<file path="src/rtl/axis_pkt_fifo.sv">
// Buffered AXI-Stream stage with a registered output beat. In packet mode a packet is
// held until its last beat is stored; an oversize packet that fills storage drains as a stream.
module axis_pkt_fifo #(
  parameter int DATA_WIDTH = 8,
  parameter int DEPTH      = 16,
  parameter int ADDR_WIDTH = $clog2(DEPTH),
  parameter int PKT_MODE   = 1
) (
  input  logic                  clk,
  input  logic                  reset,
  input  logic [DATA_WIDTH-1:0] s_data,
  input  logic                  s_valid,
  output logic                  s_ready,
  input  logic                  s_last,
  output logic [DATA_WIDTH-1:0] m_data,
  output logic                  m_valid,
  input  logic                  m_ready,
  output logic                  m_last,
  output logic [ADDR_WIDTH:0]   level,
  output logic [ADDR_WIDTH:0]   pkt_count
);

  localparam logic [ADDR_WIDTH:0] DEPTH_L = (ADDR_WIDTH + 1)'(DEPTH);
  localparam logic [ADDR_WIDTH:0] ONE_L   = (ADDR_WIDTH + 1)'(1);
  localparam bit                  PKT_EN  = (PKT_MODE != 0);

  logic [DATA_WIDTH:0]   mem_r [DEPTH];
  logic [ADDR_WIDTH:0]   wr_ptr_r;
  logic [ADDR_WIDTH:0]   rd_ptr_r;
  logic [ADDR_WIDTH:0]   pkt_count_r;
  logic [ADDR_WIDTH:0]   pkt_count_nxt_s;
  logic                  release_r;
  logic                  release_nxt_s;
  logic [DATA_WIDTH-1:0] m_data_r;
  logic                  m_valid_r;
  logic                  m_last_r;

  logic [ADDR_WIDTH:0]   level_s;
  logic                  full_s;
  logic                  empty_s;
  logic                  wr_en_s;
  logic                  out_free_s;
  logic                  pop_s;
  logic [DATA_WIDTH:0]   rd_word_s;
  logic                  rd_last_s;

  // Occupancy, handshake and pop qualification, all from registered state.
  always_comb begin
    level_s    = wr_ptr_r - rd_ptr_r;
    full_s     = (level_s == DEPTH_L);
    empty_s    = (level_s == '0);
    wr_en_s    = s_valid && reset && !full_s;
    out_free_s = !m_valid_r || m_ready;
    rd_word_s  = mem_r[rd_ptr_r[ADDR_WIDTH-1:0]];
    rd_last_s  = rd_word_s[DATA_WIDTH];
    pop_s      = out_free_s && !empty_s &&
                 (!PKT_EN || (pkt_count_r != '0) || release_r);
  end

  // Complete-packet counter and oversize-release flag next state.
  always_comb begin
    pkt_count_nxt_s = pkt_count_r;
    release_nxt_s   = release_r;
    case ({wr_en_s && s_last, pop_s && rd_last_s})
      2'b10:   pkt_count_nxt_s = pkt_count_r + ONE_L;
      2'b01:   pkt_count_nxt_s = pkt_count_r - ONE_L;
      default: pkt_count_nxt_s = pkt_count_r;
    endcase
    // Full storage with no complete packet can only be an oversize packet: let it stream out.
    if (pop_s && rd_last_s) begin
      release_nxt_s = 1'b0;
    end else if (PKT_EN && full_s && (pkt_count_r == '0)) begin
      release_nxt_s = 1'b1;
    end else begin
      release_nxt_s = release_r;
    end
  end

  // Storage array; contents intentionally survive reset.
  always_ff @(posedge clk) begin
    if (wr_en_s) begin
      mem_r[wr_ptr_r[ADDR_WIDTH-1:0]] <= {s_last, s_data};
    end
  end

  // Pointers, packet state and the output beat register.
  always_ff @(posedge clk or negedge reset) begin
    if (!reset) begin
      wr_ptr_r    <= '0;
      rd_ptr_r    <= '0;
      pkt_count_r <= '0;
      release_r   <= 1'b0;
      m_data_r    <= '0;
      m_valid_r   <= 1'b0;
      m_last_r    <= 1'b0;
    end else begin
      if (wr_en_s) begin
        wr_ptr_r <= wr_ptr_r + ONE_L;
      end
      if (pop_s) begin
        rd_ptr_r <= rd_ptr_r + ONE_L;
      end
      pkt_count_r <= pkt_count_nxt_s;
      release_r   <= release_nxt_s;
      if (pop_s) begin
        m_data_r  <= rd_word_s[DATA_WIDTH-1:0];
        m_last_r  <= rd_last_s;
        m_valid_r <= 1'b1;
      end else if (out_free_s) begin
        m_valid_r <= 1'b0;
      end
    end
  end

  assign s_ready   = reset && !full_s;
  assign m_data    = m_data_r;
  assign m_valid   = m_valid_r;
  assign m_last    = m_last_r;
  assign level     = level_s;
  assign pkt_count = pkt_count_r;

endmodule

</file>
<file path="config.mk">
export PLATFORM = ihp-sg13g2
export DESIGN_NAME = axis_pkt_fifo
export DESIGN_NICKNAME = d
export VERILOG_FILES = /design/src/rtl/axis_pkt_fifo.sv
export SDC_FILE = /design/constraint.sdc
export NUM_CORES = 1
export LEC_CHECK = 0
export BUFFER_PORTS_ARGS = -buffer_cell sg13g2_buf_2
export CAP_MARGIN = 20
export CORE_MARGIN = 35
export CORE_UTILIZATION = 29
export CTS_CLUSTER_SIZE = 6
export DETAILED_ROUTE_END_ITERATION = 10
export GPL_TIMING_DRIVEN = 0
export PLACE_DENSITY = 0.42
export SLEW_MARGIN = 20
export SYNTH_ARGS = -nofsm -noshare
export SYNTH_HDL_FRONTEND = slang
export SYNTH_SLANG_ARGS = --single-unit
export TNS_END_PERCENT = 20
</file>
<file path="constraint.sdc">
create_clock -name clk -period 2.1 [get_ports clk]
set_clock_uncertainty 0.15 [all_clocks]
set_input_delay 0.105 -clock clk [delete_from_list [all_inputs] [get_ports clk]]
set_output_delay 0.105 -clock clk [all_outputs]
set_load 0.02 [all_outputs]
</file>
# == Word level (Yosys, flattened, before mapping) ==
# Memory sizes are Yosys's and may differ from the RTL's.
# Cells that the tools add are included.
# totals
register_bits,26
memories,1
inputBits,13
ram_bits,144
# mem_list
name,depth,word_bits,read_ports,rd_ports_with_merged_regs,wr,line_no,source
mem_r,16,9,1,0,1,27,logic [DATA_WIDTH:0] mem_r [DEPTH];
# op_classes
addsub,5
n_mux,7
eq_ne,3
n_reduce_logical,19
# op_table
cell,n
5-bit by 1-bit adder with 5-bit output (second input constant),3
5-bit logical NOT,2
5-bit one-hot mux with 2 select lines,1
1-bit logical AND,8
1-bit 2-to-1 mux,6
2-bit nonzero test,3
5-bit equality test (second input constant),1
5-bit nonzero test,1
5-bit by 1-bit subtractor with 5-bit output (second input constant),1
5-bit subtractor,1
1-bit logical NOT,3
2-bit by 1-bit equality test with 1-bit output (second input constant),1
2-bit equality test (second input constant),1
1-bit logical OR,2

# == Logic depth before layout (Yosys ltp) ==
# Gate-level depths: netlist (run 1).
# logic_depth
word_depth,8
depth_mapped,12
depth_no_buf,8

# == Worst setup path before layout (run 1) ==
# No wires, ideal clock.
# synth_path
path_kind,flip-flop to flip-flop
start,reg rd_ptr_r[0]
end,mem mem_r[7][8] (netlist bit)
setup_slack_ns,0.274
required_time_ns,1.828
n_path_buf,5
path_stages_with_launch,13
t_arrival_ns,1.554
cell_sequence,dfrbpq_1 -> buf_8 -> nor2b_2 -> and3_1 -> buf_8 -> or4_1 -> and4_1 -> o21ai_1 -> buf_4 -> buf_16 -> nor4_2 -> buf_8 -> mux2_1
# synth_between
elab_chain_cells,6
# synth_rtl
item,line_no,source
from (decl),29,logic [ADDR_WIDTH:0] rd_ptr_r;
from (signal assigned),101,rd_ptr_r <= rd_ptr_r + ONE_L;
5-bit subtractor,49,level_s = wr_ptr_r - rd_ptr_r;
5-bit equality test,50,full_s = (level_s == DEPTH_L);
1-bit logical NOT,52,wr_en_s = s_valid && reset && !full_s;
1-bit logical AND,52,
1-bit 2-to-1 mux,81,if (wr_en_s) begin
1-bit 2-to-1 mux (not written as such),82,"mem_r[wr_ptr_r[ADDR_WIDTH-1:0]] <= {s_last, s_data};"
to (decl),27,
# Every way passes these cells.

# == Worst setup path in the final report (run 1) ==
# layout_path
start,reg rd_ptr_r[2]
end,out s_ready
# layout_between
elab_chain_cells,4
# layout_rtl
item,line_no,source
5-bit subtractor,49,
5-bit equality test,50,
1-bit logical NOT,115,assign s_ready = reset && !full_s;
1-bit logical AND,115,
to (decl),13,"output logic s_ready,"
# Every way passes these cells.

==> results.yml, run 1 <==
outcome:
  outcome: "complete, but fails checks"
  violations: "fanout limit, setup timing"
finish:
  final_area_sq_um: 19400
  drive_above_1_share_pct: 17.7
  nNetsFinal: 897
  syn_to_final_growth_pct: 28.6
  antenna_cells: 0
  final_cell_mix: "dfrbpq_1 (168), mux2_1 (152), tiehi (144), buf_1 (77), buf_8 (56)"
  final_common_cell: "dfrbpq_1"
die:
  io_pins: 34
  nWellTaps: 0
  coreArea_sq_um: 50800
  start_util_pct: 29.7
  die_w_um: 298
  rows: 59
  die_h_um: 298
  dieArea_sq_um: 89000
critical_path:
  cp-end-kind: "output pin"
  path_max_fanout: 7
  cp.arrival_ns: 1.85
  worstPathRequired_ns: 1.85
  worstSetupStartpointType: "register"
  path_class: "register to output pin"
route:
  wl_metal4_um: 334
  totalWireLength_mm: 32.6
  wl_metal3_mm: 16.1
  postRouteAntennaNets: 0
  top_layer: "Metal5"
  wl_metal2_mm: 16.1
  wl_per_cell_um: 36.5
  viasPerCell: 5.91
  vias: 5271
  dr.pass1.iters: 4
  drt_iter0_drc: 152
  drc_errors: 0
logic_synthesis:
  synth_top_area_share_pct: 55.1
  synth_compound_area_share_pct: 1.98
  syn_inst: 577
  ys_seq_area_share_pct: 55.1
  synthXorXnorAreaFrac_pct: 2.40
  synth_area_per_cell_sq_um: 26.2
  netlist_area_sq_um: 15100
  synth_area_leader_cell: "dfrbpq_1"
  synthSimpleGateAreaFrac_pct: 5.77
  yosysWarnings: 1
  synth_comb_area_leader: "multiplexers"
  synth_mux_area_share_pct: 29.6
  synth_cell_types: 35
  synth_area_leaders: "dfrbpq_1 (55%), mux2_1 (18%), mux4_1 (11%)"
  ys_seq_elements: 170
placement:
  io_buffers: 23
  dpl-instance-area_sq_um: 16700
  place_congestion: 0.469
  dp_hpwl_mm: 24.2
sta:
  drv_fanout: 1
  relSlewSlack_pct: 84.9
  hold_viol_final: 0
  finalSetupViolCount: 1
  fmax_mhz: 476
  finalMaxSlewViolations: 0
  min_period_ns: 2.10
  timing.final.ws_setup_ns: -0.000352
  tightestPinTransition_ns: 0.379
  period_share_pct: 100
  hold_slack_ns: 0.113
  rsz0062_at_grt: "yes"
power_and_ir_drop:
  p_clk_share_pct: 22.6
  switching_share_pct: 24.2
  vdd_drop_max_mv: 5.95
  p_int_mw: 11.3
  comb_power_share_pct: 31.7
  power.total_mw: 14.9
  total_switching_power_mw: 3.60
  leakage_nw: 2110
  p_per_area_nw_per_um2: 764
  power_frac_seq_pct: 45.7
clock_network:
  cts-root-buf: "buf_8"
  cts_buffers: 49
  cts.sinks: 170
  cts_tree: "built"
  max-clock-path-buffers: 3
  clkTransAtPathRegs_ns: 0.03
  ctsHtreeMaxLevel: 5
  clk_latency_ns: 0.37
global_routing:
  grt_max_degree: 17
  grt_usage_pct: 4.85
  overflow: 0
  grt_pass1_vias: 5987
  antenna_found_initial: 0
  grt_pass1_wl_mm: 47.6
worst_hold_path:
  hold_path_class: "primary input to asynchronous set/reset pin"
flow_run:
  cap_violations: 0
timing repair:
item | 4_1_cts | 5_1_grt
endpoints found under the hold margin | 74 | 0
endpoints found under the setup margin | 163 | 147
pin swaps | 7 | 18
setup buffers | 26 | 15
hold buffers | 13 | 0
resized for setup | 70 | 36
cell families (layout without fill, tap and decap cells):
logic type,count (synthesis),in the layout
AOI/OAI and AO/OA,30,30
xor gates and xnor gates,25,25
buffers and inverters,73,245
DFF,170,170
muxes,197,197
other,1,144
and+or+nand+nor,81,81
Yosys cell counts (all sizes together):
master,instances
xnor2,19
nand2b,7
and4,1
nor4,7
and3,2
nand2,13
or3,2
a21o,5
and2,3
nand4,10
o21ai,6
xor2,6
mux2,152
mux4,45
nor3,8
or4,3
nor2,11
nand3b,1
a21oi,14
buf,66
tiehi,1
dfrbpq,170
nand3,7
a22oi,5
inv,7
nor2b,6
critical path, stage by stage, from the launching register on:
cell and delay [ns]:
dfrbpq_1 0.18, buf_8 0.08, nand2b_2 0.11, a21o_1 0.14, buf_8 0.09, or4_1 0.21, and4_1 0.11, o21ai_1 0.18
buf_4 0.18, buf_8 0.09, inv_8 0.03, buf_16 0.07
through the flow:
step / setup TNS (ns) / setup WS (ns) / cells / utilization (%)
2_1_floorplan: 0 / 0.274 / 720 / -
3_3_place_gp: -0.571 / -0.0963 / 743 / 32.2
3_5_place_dp: -134.64 / -1.19 / 789 / 32.8
4_1_cts: -0.0293 / -0.0293 / 886 / 37.4
5_1_grt: -5.84 / -0.106 / 892 / 38.2
6_report: -0.000352 / -0.000352 / 892 / 38.2
per-layer routing:
| metal | vias to the layer above | track usage (%) |
|---|---|---|
| Metal5 | - | 0 |
| Metal4 | 3 | 0.00472 |
| Metal3 | 63 | 8.99 |
| Metal2 | 2447 | 10.5 |
| Metal1 | 2758 | - |
final timing paths:
check / end / startpoint / cells after the start / slack [ns]
setup / recovery: s_ready / rd_ptr_r[2] / 11 / -0.0004
hold / removal: rd_ptr_r[1] / reset / 3 / 0.11
setup reg to reg: mem_r[0][6] / rd_ptr_r[2] / 13 / -0.0004
hold reg to reg: pkt_count[4] / pkt_count[4] / 1 / 0.14
max in group asynchronous: pkt_count[4] / reset / 5 / 1.26
min in group clk: pkt_count[4] / pkt_count[4] / 1 / 0.14
registers in the layout (all words and copies together), names as in the netlist:
signal	flops
pkt_count	5
m_valid	1
mem_r	144
release_r	1
rd_ptr_r	5
wr_ptr_r	5
m_last	1
m_data	8
power by group through the flow:
stage	Sequential, mW	Clock, mW	Combinational, mW
2_1_floorplan	6.71	0	3.25
3_3_place_gp	6.77	0	4.35
3_5_place_dp	6.82	0	4.47
4_1_cts	6.79	3.41	4.67
5_1_grt	6.91	3.57	5.09
6_report	6.80	3.36	4.70
final cells by class:
type,instances,area [sq um]
clock inverter,10,54.4
sequential,170,8330
buffer,63,769
fill,3060,31400
clock buffer,49,1500
tie,144,1050
timing repair buffer,116,1670
multi-input combinational,333,6020
inverter,7,50.8
Note: power is estimated with default switching activity, not from simulation.
==> run 2: changes to the inputs <==
SKIP_CTS_REPAIR_TIMING = 1   (was unset)
==> results.yml, run 2 (synthesized netlist as in run 1, its figures left out) <==
outcome:
  outcome: "complete, but fails checks"
  violations: "fanout limit"
route:
  wl_per_cell_um: 36.5
  drc_errors: 0
  totalWireLength_mm: 32.3
  drt_iter0_drc: 173
  postRouteAntennaNets: 0
  dr.pass1.iters: 4
  vias: 5255
  viasPerCell: 5.92
die:
  nWellTaps: 0
  coreArea_sq_um: 50800
  rows: 59
  io_pins: 34
  start_util_pct: 29.7
  die_h_um: 298
  die_w_um: 298
  dieArea_sq_um: 89000
sta:
  drv_fanout: 1
  finalSetupViolCount: 0
  period_share_pct: 99.5
  fmax_mhz: 479
  min_period_ns: 2.09
  finalMaxSlewViolations: 0
  tns_ns: 0
  hold_viol_final: 0
  rsz0062_at_grt: "yes"
  tightestPinTransition_ns: 0.377
  relSlewSlack_pct: 85.0
clock_network:
  clk_latency_ns: 0.37
  max-clock-path-buffers: 3
  clkTransAtPathRegs_ns: 0.03
  cts_buffers: 49
  cts-root-buf: "buf_8"
  cts.sinks: 170
  cts_tree: "built"
  ctsHtreeMaxLevel: 5
critical_path:
  critPathSlowestCell: "and4_1"
  path_class: "register to register"
  worstPathCellList: "buf_8 -> nand2b_2 -> a21o_1 -> buf_8 -> o21ai_1 -> and4_1 -> o21ai_1 -> buf_4 -> buf_16 -> buf_16 -> nor4_2 -> buf_8 -> buf_16 -> mux2_1"
  cp.arrival_ns: 2.19
  path_max_fanout: 8
  max_stage_delay_ns: 0.19
  worstSetupStartpointType: "register"
  cp-end-kind: "register"
  worstPathRequired_ns: 2.20
power_and_ir_drop:
  p_per_area_nw_per_um2: 759
  switching_share_pct: 24.1
  total_switching_power_mw: 3.57
  vdd_drop_max_mv: 6.87
  p_clk_share_pct: 22.7
  leakage_nw: 2110
  power_frac_seq_pct: 45.9
  p_int_mw: 11.2
  comb_power_share_pct: 31.5
global_routing:
  grt_usage_pct: 4.78
  overflow: 0
  grt_max_degree: 17
  grt_pass1_vias: 5841
  antenna_found_initial: 0
  grt_pass1_wl_mm: 46.6
finish:
  drive_above_1_share_pct: 17.0
  largest_register_ffs: 144
  final_cell_mix: "dfrbpq_1 (168), mux2_1 (152), tiehi (144), buf_1 (76), buf_8 (59)"
  antenna_cells: 0
  syn_to_final_growth_pct: 29.2
  nNetsFinal: 892
  final_common_cell: "dfrbpq_1"
  final_area_sq_um: 19500
  fillCellCount: 3038
placement:
  io_buffers: 23
  place_congestion: 0.469
  dp_hpwl_mm: 24.2
  dpl-instance-area_sq_um: 16700
flow_run:
  cap_violations: 0
worst_hold_path:
  hold_path_class: "primary input to asynchronous set/reset pin"
run 2: layout make-up:
class                   instances  area, sq um  share of cell area [%]
repair buffers                109         1710                    8.73
flip-flops and latches        170         8330                    42.6
tie cells                     144         1050                    5.35
clock inverters                10         54.4                   0.279
clock buffers                  49         1500                    7.70
inverters                       7         50.8                   0.260
multi-input cells             333         6010                    30.8
plain buffers                  65          836                    4.28
run 2: path summary, 6_finish.rpt:
check                             start           end  slack, ns  depth (start not counted)
min in group clk           pkt_count[4]  pkt_count[4]       0.14                          1
max in group asynchronous         reset  pkt_count[4]       1.25                          5
hold / removal                    reset   rd_ptr_r[1]       0.12                          3
hold reg to reg            pkt_count[4]  pkt_count[4]       0.14                          1
setup / recovery            rd_ptr_r[2]   mem_r[8][8]       0.01                         14
setup reg to reg            rd_ptr_r[2]   mem_r[8][8]       0.01                         14
run 2: power groups by stage:
| stage | Clock [mW] | Sequential, mW | Combinational [mW] |
|---|---|---|---|
| finish | 3.36 | 6.80 | 4.66 |
| global route | 3.57 | 6.91 | 5.05 |
| CTS | 3.41 | 6.78 | 4.50 |
| detailed placement | 0 | 6.82 | 4.47 |
| global placement | 0 | 6.77 | 4.35 |
| floorplan | 0 | 6.71 | 3.25 |
run 2: worst max-delay path, delay by kind of cell (launching register included):
family / cells / cell delay [ns]
buf+inv: 7 / 0.67
mux: 1 / 0.16
compound gates: 3 / 0.36
flops: 1 / 0.18
simple gates: 3 / 0.44
run 2: metal layers:
metal,GRT usage [%],vias to the layer above,wire [um]
Metal1,-,2745,-
Metal3,8.94,69,16100
Metal2,10.2,2438,15800
Metal4,0.0472,3,382
Metal5,0,-,21
run 2: through the flow:
| stage | setup slack (ns) | utilization (%) | std cells | total power [mW] | hold WS, ns |
|---|---|---|---|---|---|
| final | 0.0107 | 38.4 | 887 | 14.8 | 0.118 |
| after global routing | -0.116 | 38.4 | 887 | 15.5 | 0.138 |
| after CTS | -0.806 | 35.9 | 848 | 14.7 | -0.218 |
| after detailed placement | -1.19 | 32.8 | 789 | 11.3 | 0.141 |
| after global placement | -0.0963 | 32.2 | 743 | 11.1 | 0.137 |
| after floorplan | 0.274 | - | 720 | 9.96 | 0.0520 |
==> run 3: changes to the inputs <==
BUFFER_PORTS_ARGS = unset   (was -buffer_cell sg13g2_buf_2)
DONT_BUFFER_PORTS = 1   (was unset)
==> results.yml, run 3 (synthesized netlist as in run 1, its figures left out) <==
sta:
  hold_viol_final: 0
  drv_fanout: 2
  period_share_pct: 98.1
  relSlewSlack_pct: 84.5
  tightestPinTransition_ns: 0.390
  rsz0062_at_grt: "yes"
  fmax_mhz: 486
  finalSetupViolCount: 0
  finalMaxSlewViolations: 0
  min_period_ns: 2.06
finish:
  largest_register_ffs: 144
  antenna_cells: 0
  stdcell_count: 849
  utilization_pct: 37.4
  nNetsFinal: 854
  final_cell_mix: "dfrbpq_1 (169), mux2_1 (152), tiehi (144), buf_1 (61), buf_8 (56)"
  syn_to_final_growth_pct: 25.8
  final_area_sq_um: 19000
  final_common_cell: "dfrbpq_1"
  drive_above_1_share_pct: 15.1
outcome:
  outcome: "complete, but fails checks"
  violations: "fanout limit"
clock_network:
  clk_latency_ns: 0.37
  cts_tree: "built"
  cts_buffers: 49
  ctsHtreeMaxLevel: 5
  max-clock-path-buffers: 3
  cts.sinks: 170
  clkTransAtPathRegs_ns: 0.03
  cts-root-buf: "buf_8"
worst_hold_path:
  hold_path_class: "primary input to register"
power_and_ir_drop:
  power.total_mw: 14.6
  p_per_area_nw_per_um2: 766
  leakage_nw: 2140
  vdd_drop_max_mv: 7.12
die:
  start_util_pct: 29.7
  dieArea_sq_um: 89000
  io_pins: 34
  die_w_um: 298
  nWellTaps: 0
  coreArea_sq_um: 50800
  rows: 59
  die_h_um: 298
global_routing:
  grt_max_degree: 32
  overflow: 0
  grt_pass1_wl_mm: 46.0
  grt_pass1_vias: 5580
  antenna_found_initial: 0
  grt_usage_pct: 4.72
placement:
  io_buffers: 0
  dp_hpwl_mm: 23.5
  place_congestion: 0.472
  dpl-instance-area_sq_um: 16500
  dp.cells: 761
route:
  dr.pass1.iters: 4
  drt_iter0_drc: 108
  viasPerCell: 5.90
  drc_errors: 0
  vias: 5011
  postRouteAntennaNets: 0
  totalWireLength_mm: 32.0
  wl_per_cell_um: 37.7
critical_path:
  cp-end-kind: "register"
  worstPathRequired_ns: 2.20
  worstSetupStartpointType: "register"
  path_class: "register to register"
  cp.arrival_ns: 2.16
  path_max_fanout: 8
flow_run:
  cap_violations: 0
==> run 3: cell count changes in the layout (fill, tap and decap cells not counted) <==
| cell | change |
|---|---|
| buf_2 | -16 |
| buf_1 | -15 |
| buf_16 | -4 |
| buf_8 | -3 |
| buf_4 | +1 |
| dfrbpq_1 | +1 |
| dfrbpq_2 | -1 |
| dlygate4sd3_1 | -1 |
| inv_4 | +1 |
| inv_8 | -1 |
==> run 3: final timing paths <==
path	from	slack, ns	end	depth (start not counted)
setup / recovery	rd_ptr_r[1]	0.04	mem_r[13][4]	15
hold / removal	m_ready	0.11	m_valid	3
setup reg to reg	rd_ptr_r[1]	0.04	mem_r[13][4]	15
hold reg to reg	release_r	0.15	release_r	2
max in group asynchronous	reset	1.49	m_data[6]	2
min in group asynchronous	reset	0.27	pkt_count[3]	2
==> run 3: layout make-up <==
type | count | area [sq um]
Clock inverter | 10 | 54.4
Multi-Input combinational cell | 333 | 6010
Timing Repair Buffer | 71 | 1240
Fill cell | 3055 | 31800
Sequential cell | 170 | 8330
Tie cell | 144 | 1050
Buffer | 65 | 791
Clock buffer | 49 | 1500
Inverter | 7 | 43.5
==> run 3: metrics by stage <==
step,setup TNS [ns],hold slack (ns),setup WS [ns]
final,0,0.114,0.0403
after global placement,-0.480,0.0838,-0.120
after detailed placement,-46.20,0.0844,-0.555
after CTS,-49.06,-0.323,-0.559
after global routing,-3.15,0.0716,-0.0950
after floorplan,0,0.0520,0.274
==> run 3: routing by layer <==
metal	routed length, um	up-vias	track usage (%)
Metal2	16300	2284	10.4
Metal1	-	2693	-
Metal4	98	2	0
Metal5	12	-	0
Metal3	15600	32	8.61
==> run 3: power breakdown <==
group	internal, mW	total (mW)	switching (mW)
registers	6.31	6.87	0.563
logic	2.46	4.32	1.86
clock network	2.27	3.38	1.11
total	11.0	14.6	3.52
==> run 3: worst max-delay path: stages (launching register included) <==
cell	delay, ns
dfrbpq_1	0.18
buf_8	0.09
nor2b_2	0.09
a21o_1	0.12
buf_8	0.09
o21ai_1	0.12
and4_1	0.19
o21ai_1	0.11
buf_4	0.13
buf_16	0.08
buf_16	0.07
buf_8	0.07
nor3_2	0.07
buf_4	0.13
buf_16	0.09
mux2_1	0.15
